### src/rtl/parity_pkg.sv
`default_nettype none
// +----------------------------------------------------------------------+
// | parity_pkg : shared types and constants for the odd-parity generator |
// |              and receiver.                                           |
// | Revision   : 1.0                                                     |
// +----------------------------------------------------------------------+
package parity_pkg;

  localparam int   DEFAULT_DATA_W = 16;
  localparam logic ODD_PARITY     = 1'b1;

  typedef enum logic [1:0] {
    ST_IDLE = 2'd0,
    ST_DATA = 2'd1,
    ST_PAR  = 2'd2,
    ST_STOP = 2'd3
  } rx_state_e;

endpackage
`default_nettype wire

### src/rtl/parity_rx_if.sv
`default_nettype none
// +----------------------------------------------------------------------+
// | parity_rx_if : serial input and word-level valid/ready output bundle |
// | Revision     : 1.0                                                   |
// +----------------------------------------------------------------------+
interface parity_rx_if #(
  parameter int DATA_W = 16
) ();
  logic              sdi;
  logic              sdi_vld;
  logic [DATA_W-1:0] rx_data;
  logic              rx_perr;
  logic              rx_valid;
  logic              rx_ready;

  // master is the receiver; slave is the link/sink side around it
  modport master (
    input  sdi, sdi_vld, rx_ready,
    output rx_data, rx_perr, rx_valid
  );

  modport slave (
    output sdi, sdi_vld, rx_ready,
    input  rx_data, rx_perr, rx_valid
  );
endinterface
`default_nettype wire

### src/rtl/parity_sat_cnt.sv
`default_nettype none
// +----------------------------------------------------------------------+
// | parity_sat_cnt : saturating event counter with synchronous clear     |
// | Revision       : 1.0                                                 |
// +----------------------------------------------------------------------+
module parity_sat_cnt #(
  parameter int CNT_W = 8
) (
  input  wire logic             clk,
  input  wire logic             rst_n,
  input  wire logic             inc,
  input  wire logic             clr,
  output logic      [CNT_W-1:0] value
);

  logic [CNT_W-1:0] cnt_d;
  logic [CNT_W-1:0] cnt_q;

  // clear takes priority over a coincident increment
  always_comb begin
    cnt_d = cnt_q;
    if (clr) begin
      cnt_d = '0;
    end else if (inc && (cnt_q != '1)) begin
      cnt_d = cnt_q + 1'b1;
    end
  end

  always_ff @(posedge clk or negedge rst_n) begin
    if (!rst_n) begin
      cnt_q <= '0;
    end else begin
      cnt_q <= cnt_d;
    end
  end

  assign value = cnt_q;

endmodule
`default_nettype wire

### src/rtl/parity_rx.sv
`default_nettype none
// +----------------------------------------------------------------------+
// | parity_rx : start/data/parity/stop frame receiver with odd-parity    |
// |             check, valid/ready word output and error statistics.     |
// | Revision  : 1.0                                                      |
// +----------------------------------------------------------------------+
module parity_rx
  import parity_pkg::*;
#(
  parameter int DATA_W = DEFAULT_DATA_W,
  parameter int CNT_W  = 8
) (
  input  wire logic             clk,
  input  wire logic             rst_n,
  parity_rx_if.master           bus,
  input  wire logic             cnt_clr,
  output logic      [CNT_W-1:0] perr_cnt,
  output logic      [CNT_W-1:0] ferr_cnt,
  output logic      [CNT_W-1:0] ovr_cnt
);

  localparam int BCNT_W = (DATA_W > 1) ? $clog2(DATA_W) : 1;

  rx_state_e         state_d, state_q;
  logic [DATA_W-1:0] shift_d, shift_q;
  logic [BCNT_W-1:0] bitcnt_d, bitcnt_q;
  logic              par_d, par_q;
  logic [DATA_W-1:0] rx_data_d, rx_data_q;
  logic              rx_perr_d, rx_perr_q;
  logic              rx_valid_d, rx_valid_q;

  logic              handshake;
  logic              frame_done;
  logic              perr_inc;
  logic              ferr_inc;
  logic              ovr_inc;
  logic              word_perr;

  assign handshake = rx_valid_q && bus.rx_ready;
  assign word_perr = (par_q != ODD_PARITY);

  always_comb begin
    state_d    = state_q;
    shift_d    = shift_q;
    bitcnt_d   = bitcnt_q;
    par_d      = par_q;
    frame_done = 1'b0;
    ferr_inc   = 1'b0;

    if (bus.sdi_vld) begin
      case (state_q)
        ST_IDLE: begin
          if (!bus.sdi) begin
            state_d  = ST_DATA;
            shift_d  = '0;
            bitcnt_d = BCNT_W'(DATA_W - 1);
            par_d    = 1'b0;
          end
        end
        ST_DATA: begin
          shift_d = {shift_q[DATA_W-2:0], bus.sdi};
          par_d   = par_q ^ bus.sdi;
          if (bitcnt_q == '0) begin
            state_d = ST_PAR;
          end else begin
            bitcnt_d = bitcnt_q - 1'b1;
          end
        end
        ST_PAR: begin
          par_d   = par_q ^ bus.sdi;
          state_d = ST_STOP;
        end
        ST_STOP: begin
          state_d = ST_IDLE;
          if (bus.sdi) begin
            frame_done = 1'b1;
          end else begin
            ferr_inc = 1'b1;
          end
        end
        default: begin
          state_d = ST_IDLE;
        end
      endcase
    end
  end

  // Output holding register: a completed frame may load in the same cycle
  // the previous word is handed off, otherwise it is dropped as an overrun.
  always_comb begin
    rx_data_d  = rx_data_q;
    rx_perr_d  = rx_perr_q;
    rx_valid_d = rx_valid_q;
    perr_inc   = 1'b0;
    ovr_inc    = 1'b0;

    if (handshake) begin
      rx_valid_d = 1'b0;
    end

    if (frame_done) begin
      if (!rx_valid_q || handshake) begin
        rx_data_d  = shift_q;
        rx_perr_d  = word_perr;
        rx_valid_d = 1'b1;
        perr_inc   = word_perr;
      end else begin
        ovr_inc = 1'b1;
      end
    end
  end

  always_ff @(posedge clk or negedge rst_n) begin
    if (!rst_n) begin
      state_q    <= ST_IDLE;
      shift_q    <= '0;
      bitcnt_q   <= '0;
      par_q      <= 1'b0;
      rx_data_q  <= '0;
      rx_perr_q  <= 1'b0;
      rx_valid_q <= 1'b0;
    end else begin
      state_q    <= state_d;
      shift_q    <= shift_d;
      bitcnt_q   <= bitcnt_d;
      par_q      <= par_d;
      rx_data_q  <= rx_data_d;
      rx_perr_q  <= rx_perr_d;
      rx_valid_q <= rx_valid_d;
    end
  end

  assign bus.rx_data  = rx_data_q;
  assign bus.rx_perr  = rx_perr_q;
  assign bus.rx_valid = rx_valid_q;

  parity_sat_cnt #(.CNT_W(CNT_W)) u_perr_cnt (
    .clk   (clk),
    .rst_n (rst_n),
    .inc   (perr_inc),
    .clr   (cnt_clr),
    .value (perr_cnt)
  );

  parity_sat_cnt #(.CNT_W(CNT_W)) u_ferr_cnt (
    .clk   (clk),
    .rst_n (rst_n),
    .inc   (ferr_inc),
    .clr   (cnt_clr),
    .value (ferr_cnt)
  );

  parity_sat_cnt #(.CNT_W(CNT_W)) u_ovr_cnt (
    .clk   (clk),
    .rst_n (rst_n),
    .inc   (ovr_inc),
    .clr   (cnt_clr),
    .value (ovr_cnt)
  );

endmodule
`default_nettype wire

### src/flat_wrapper.sv
// flat-port wrapper written by rule: the top's interface ports become plain ports
module parity_rx_flat import parity_pkg::*;
#(
  parameter int DATA_W = DEFAULT_DATA_W,
  parameter int CNT_W  = 8
)
  (clk, rst_n, cnt_clr, perr_cnt, ferr_cnt, ovr_cnt, bus_sdi, bus_sdi_vld, bus_rx_ready, bus_rx_data, bus_rx_perr, bus_rx_valid);
  parity_rx_if #(.DATA_W(DATA_W)) bus_i ();
  input  wire logic clk;
  input  wire logic rst_n;
  input  wire logic cnt_clr;
  output logic      [CNT_W-1:0] perr_cnt;
  output logic      [CNT_W-1:0] ferr_cnt;
  output logic      [CNT_W-1:0] ovr_cnt;
  input wire logic [$bits(bus_i.sdi)-1:0] bus_sdi;
  input wire logic [$bits(bus_i.sdi_vld)-1:0] bus_sdi_vld;
  input wire logic [$bits(bus_i.rx_ready)-1:0] bus_rx_ready;
  output wire logic [$bits(bus_i.rx_data)-1:0] bus_rx_data;
  output wire logic [$bits(bus_i.rx_perr)-1:0] bus_rx_perr;
  output wire logic [$bits(bus_i.rx_valid)-1:0] bus_rx_valid;
  assign bus_i.sdi = bus_sdi;
  assign bus_i.sdi_vld = bus_sdi_vld;
  assign bus_i.rx_ready = bus_rx_ready;
  assign bus_rx_data = bus_i.rx_data;
  assign bus_rx_perr = bus_i.rx_perr;
  assign bus_rx_valid = bus_i.rx_valid;
  parity_rx #(.DATA_W(DATA_W), .CNT_W(CNT_W)) u_core (.clk(clk), .rst_n(rst_n), .bus(bus_i), .cnt_clr(cnt_clr), .perr_cnt(perr_cnt), .ferr_cnt(ferr_cnt), .ovr_cnt(ovr_cnt));
endmodule
### config.mk
export PLATFORM = ihp-sg13g2
export DESIGN_NAME = parity_rx_flat
export DESIGN_NICKNAME = d
export VERILOG_FILES = /design/src/rtl/parity_pkg.sv /design/src/rtl/parity_rx_if.sv /design/src/rtl/parity_sat_cnt.sv /design/src/rtl/parity_rx.sv /design/src/flat_wrapper.sv
export SDC_FILE = /design/constraint.sdc
export NUM_CORES = 1
export LEC_CHECK = 0
export BUFFER_PORTS_ARGS = -buffer_cell sg13g2_buf_2
export CORE_ASPECT_RATIO = 1.4
export CORE_MARGIN = 24
export CORE_UTILIZATION = 55
export DETAILED_ROUTE_END_ITERATION = 10
export PLACE_DENSITY = 0.8
export SYNTH_ARGS = -nofsm -noshare
export SYNTH_HDL_FRONTEND = slang
export SYNTH_HIERARCHICAL = 1
export SYNTH_SLANG_ARGS = --single-unit
### constraint.sdc
create_clock -name clk -period 2.9 [get_ports clk]
set_input_delay 0.145 -clock clk [delete_from_list [all_inputs] [get_ports clk]]
set_output_delay 0.145 -clock clk [all_outputs]
set_load 0.02 [all_outputs]
# After elaboration in Yosys (flattened, before gate mapping)
# Index checks and enable logic that the tools add are counted.
dict set report op_classes {
  eq_ne 9
  mux 29
  n_bitwise 2
  n_addsub 4
  n_reduce_logical 19
}
# cell n
set ops {}
lappend ops {{8-bit 2-to-1 mux} 6}
lappend ops {{16-bit one-hot mux with 2 select lines} 1}
lappend ops {{8-bit by 1-bit adder with 8-bit output (second input constant)} 3}
lappend ops {{8-bit inequality test (second input constant)} 3}
lappend ops {{16-bit 2-to-1 mux} 1}
lappend ops {{1-bit 2-to-1 mux} 14}
lappend ops {{2-bit nonzero test} 5}
lappend ops {{3-bit AND reduction} 3}
lappend ops {{4-bit 2-to-1 mux} 2}
lappend ops {{2-bit one-hot mux with 4 select lines} 1}
lappend ops {{4-bit one-hot mux with 2 select lines} 1}
lappend ops {{2-bit equality test (second input constant)} 2}
lappend ops {{1-bit logical AND} 4}
lappend ops {{4-bit zero test} 1}
lappend ops {{2-bit 2-to-1 mux} 2}
lappend ops {{2-bit inequality test (second input constant)} 2}
lappend ops {{4-bit AND reduction} 1}
lappend ops {{4-bit by 1-bit subtractor with 4-bit output (second input constant)} 1}
lappend ops {{2-bit by 1-bit equality test with 1-bit output (second input constant)} 1}
lappend ops {{2-bit zero test} 1}
lappend ops {{2-bit by 1-bit inequality test with 1-bit output (second input constant)} 1}
lappend ops {{1-bit one-hot mux with 2 select lines} 1}
lappend ops {{2-bit AND reduction} 1}
lappend ops {{2-bit OR reduction} 1}
lappend ops {{4 further kinds} 4}
dict set report totals {
  ff_bits 65
  output_inout_bits 42
  wordCells 73
}

# Longest topological paths before layout
dict set report depth {
  ltp_word 7
  mapped_depth 7
}

# By module
# Netlist, hierarchy kept.
# module area_per_inst_um2 cells_each instances
set modules_own_cells {}
lappend modules_own_cells {parity_rx 3273.1 162 1}
lappend modules_own_cells {parity_sat_cnt 720.3 43 3}

# Worst setup path before layout
# Ideal clock, no wire load.
dict set report synth_path {
  kind {register to register}
  from {register u_core.state_q[1]}
  to {register u_core.u_perr_cnt.cnt_q[5], in the netlist u_core/u_perr_cnt/value[5]}
  synth_period_minus_slack_ps 1222
  t_arrival_ps 1105
  t_required_ps 2783
  setup_slack_ps 1678
  stages_incl_launch_ff 7
  path_cell_list {dfrbpq_1 nand4_1 nor3_1 nand4_1 nor2_1 mux2_1 and2_1}
}
dict set report synth_between {
  elab_chain_cells 6
}
# item line
set synth_rtl {}
lappend synth_rtl {{from (decl)} parity_rx.sv:24} ;# rx_state_e state_d, state_q;
lappend synth_rtl {{from (signal assigned)} parity_rx.sv:123} ;# state_q <= state_d;
lappend synth_rtl {{2-bit equality test} parity_rx.sv:51} ;# case (state_q)
lappend synth_rtl {{1-bit 2-to-1 mux} parity_rx.sv:51}
lappend synth_rtl {{1-bit 2-to-1 mux} parity_rx.sv:50} ;# if (bus.sdi_vld) begin
lappend synth_rtl {{1-bit 2-to-1 mux} parity_rx.sv:101} ;# if (frame_done) begin
lappend synth_rtl {{named net u_core.perr_inc} parity_rx.sv:34} ;# logic perr_inc;
lappend synth_rtl {{1-bit logical AND} parity_sat_cnt.sv:24} ;# end else if (inc && (cnt_q != '1)) begin
lappend synth_rtl {{2-bit nonzero test (no source line)} n/a}
lappend synth_rtl {{to (signal assigned)} parity_sat_cnt.sv:33} ;# cnt_q <= cnt_d;
lappend synth_rtl {{to (decl)} parity_sat_cnt.sv:17} ;# logic [CNT_W-1:0] cnt_q;
# The timed path passes the listed nets, and every way through them passes these cells.
# A chain may end at the register's enable or synchronous reset.

# Worst setup path after layout
dict set report layout_path {
  from {register u_core.state_q[0]}
  to {register u_core.u_perr_cnt.cnt_q[5], in the netlist u_core/u_perr_cnt/value[5]}
}
# Same word-level chain as after synthesis.

==> reports/results.tsv <==
metric	value	unit
reg-to-reg critical path startpoint	u_core/state_q[0]	
antenna-violating nets left	0	
CTS sink count	65	
# port buffers	47	
initial core utilization	57.0	%
Synth warnings	7	
Flop pwr share	59.8	%
CP max-delay cell	nand4_1	
initial DRC count	131	
Clock transition at path regs	0.03	ns
final max-slew violation count	0	
Longest Clk Path Bufs	2	
final setup skew	0.00284	ns
DRC	0	
Tap Cells	0	
Syn Nets	297	
placed cell areas	0.00594	mm²
count of hold-fix buffers inserted at cts	1	
synth top area cells	dfrbpq_1, nor2_1, mux2_1	
synth cell count leaders	dfrbpq_1, nor2_1, inv_1	
Avg WL per Cell	23.8	µm
RSZ-0062 raised after global routing	false	
total I/O pin count	48	
vias per cell	6.01	
R2R depth	6	
worst path required time	3.12	ns
worst path cell trace	nand4_1, nor3_1, nand4_1, nor2_1, mux2_1, and2_1	
clock network power share	25.6	%
share of cells above drive strength 1	20.5	%
crit-path leading delay family	simple AND/OR/NAND/NOR gates	
cell accounting for the most synthesized area	dfrbpq_1	
total detailed-routing wirelength	9190	µm
Slew @ Worst Pin	0.318	ns
Total Power	2700	µW
CTS buffer count	17	
gpl congestion	0.493	
Vias	2321	
first-pass GRT wire length	15100	µm
Site Rows	30	
FF-to-FF setup slack	1.33	ns
outcome	finished, violations left	
setup violators final	0	
CP Data Arrival Time	1.79	ns
CTS tree	built	
Netlist cell types	29	
largest net degree at the start of global routing	17	
area of the core	0.00953	mm²
Top cell by count, worst path	nand4_1	
Crit path depth	6	
gr ovfl total	0	
Die X-Extent	132	µm
hold-critical path endpoint	u_core/bus.rx_valid	
fmax	0.639	GHz
most common cell in the netlist	dfrbpq_1	
via count of the first global-routing pass	2288	
Setup Fix Bufs, Post-CTS	0	
ANT cells	0	
area grow syn2layout	18.7	%
max-fanout violation count	1	
pwr dens	419	mW/mm²
prevailing post-synth register cell	dfrbpq_1	
Hold Violations, Final	0	
Net Sw Frac	20.8	%
die extent in y	166	µm
post-CTS sizing	0	
Peak supply drop	3.81	mV
failing checks	fanout limit	
DRT Pass-1 Iters	4	
Post-Route Utilization	67.7	%
slowest cell delay on critical path	0.28	ns
die area	0.0219	mm²
Crit Path Max Fanout	7	
worst hold path class	primary input to flip-flop	
crit path kind	flip-flop to flip-flop	
CP Launch Type	flip-flop	
Mapped Avg Cell Area	18.7	µm²
initial antenna violation count	0	
mapped cell area	0.00543	mm²
final instance area	0.00645	mm²
top-area cell type share of the netlist area	58.6	%
P_leak	0.228	µW
hold path startpoint	bus_rx_ready	
max_slew headroom	87.3	%
FF+latch count, synth	65	
final worst path period need	1.57	ns
kind of end point of the critical path	flip-flop	
MaxCap Viol Count	0	
gr usage total	6.14	%
Clock Latency Late Sink	0.33	ns
Comb pwr share	14.6	%
CTS root buf	buf_4	
NumNets Final	379	
WHS Path Cells	3	
DP Cell Count	352	
Fin Setup TNS	0	ns
cell-internal power	2140	µW
Gate Count Post-Synth	291	
fin cells	386	
CTS HTree Levels	4	
CP bufs+invs	0	
share of the clock period used by the worst path	54.0	%
Seq/Total Area, Yosys	58.6	%
Switch Pwr	562	µW
dpl hpwl	7010	µm
Worst R2R End	u_core/u_perr_cnt/value[5]	
-- final cells by class --
class,instances,area (µm²)
Clock buffer,17,392
Clock inverter,15,81.6
Fill cell,469,3080
Inverter,28,152
Multi-Input combinational cell,192,2030
Sequential cell,65,3180
Timing Repair Buffer,69,604
-- worst reg2reg max path, stage delays in order (launching register included) --
cell and delay, ns:
dfrbpq_1 0.24, nand4_1 0.26, nor3_1 0.26, nand4_1 0.28, nor2_1 0.14, mux2_1 0.19, and2_1 0.08
-- state kept, by name, summed over array words and instances, names as in the netlist --
register and flops:
u_core/par_q 1, u_core/bitcnt_q 4, u_core/bus.rx_perr 1, u_core/bus.rx_valid 1, u_core/u_perr_cnt/value 8, u_core/u_ferr_cnt/value 8
u_core/shift_q 16, u_core/u_ovr_cnt/value 8, u_core/bus.rx_data 16, u_core/state_q 2
-- how the worst max path moves through the flow --
stage,from,to
floorplan,u_core/state_q[1],u_core/u_perr_cnt/value[5]
global placement,bus_sdi_vld,u_core/u_perr_cnt/value[5]
detailed placement,bus_sdi_vld,u_core/u_perr_cnt/value[5]
CTS,u_core/state_q[0],u_core/u_perr_cnt/value[5]
global route,u_core/state_q[0],u_core/u_perr_cnt/value[5]
finish,u_core/state_q[0],u_core/u_perr_cnt/value[5]
-- power by group through the flow --
stage | clock (µW) | sequential (µW) | combinational [µW]
3_3_place_gp | 0 | 1620 | 380
4_1_cts | 701 | 1620 | 400
3_5_place_dp | 0 | 1630 | 396
5_1_grt | 746 | 1640 | 440
6_report | 692 | 1620 | 395
2_1_floorplan | 0 | 1640 | 237
-- placed cells by master, fill, tap and decap left out, drive strengths merged, types with 2 or more instances in the layout --
| master | n |
|---|---|
| inv | 43 |
| a221oi | 2 |
| a21o | 19 |
| o21ai | 6 |
| dlygate4sd3 | 2 |
| a22oi | 2 |
| nand2b | 4 |
| nor2b | 6 |
| mux2 | 24 |
| buf | 84 |
| nand4 | 4 |
| nand3 | 6 |
| nor3 | 11 |
| nor2 | 46 |
| and4 | 4 |
| a21oi | 19 |
| nor4 | 6 |
| nand2 | 18 |
| xnor2 | 3 |
| and2 | 10 |
| dfrbpq | 65 |
-- cells by family (layout without fill, tap and decap cells) --
group                     Yosys count  after routing  share of synthesized area (%)
DFF                                65             65                           58.6
buffers and inverters              34            129                           3.97
muxes                              24             24                           8.25
and+or+nand+nor                   117            117                           18.5
AOI/OAI and AO/OA                  48             48                           9.85
xor gates and xnor gates            3              3                          0.801
-- metal layers --
metal | wire, µm | vias to the layer above | share of wire (%) | GRT usage (%)
Metal1 | - | 1220 | - | -
Metal2 | 5410 | 1052 | 59 | 17.3
Metal3 | 3650 | 49 | 40 | 8.24
Metal4 | 139 | 0 | 1.5 | 0
Metal5 | 0 | - | 0 | 0
-- stage by stage --
stage	hold WS [ns]	setup slack, ns
2_1_floorplan	0.201	1.68
3_5_place_dp	0.299	1.35
5_1_grt	0.0198	1.18
3_3_place_gp	0.299	1.42
4_1_cts	0.0112	1.35
6_report	0.0335	1.33
Power figures use the tool's default switching activity.
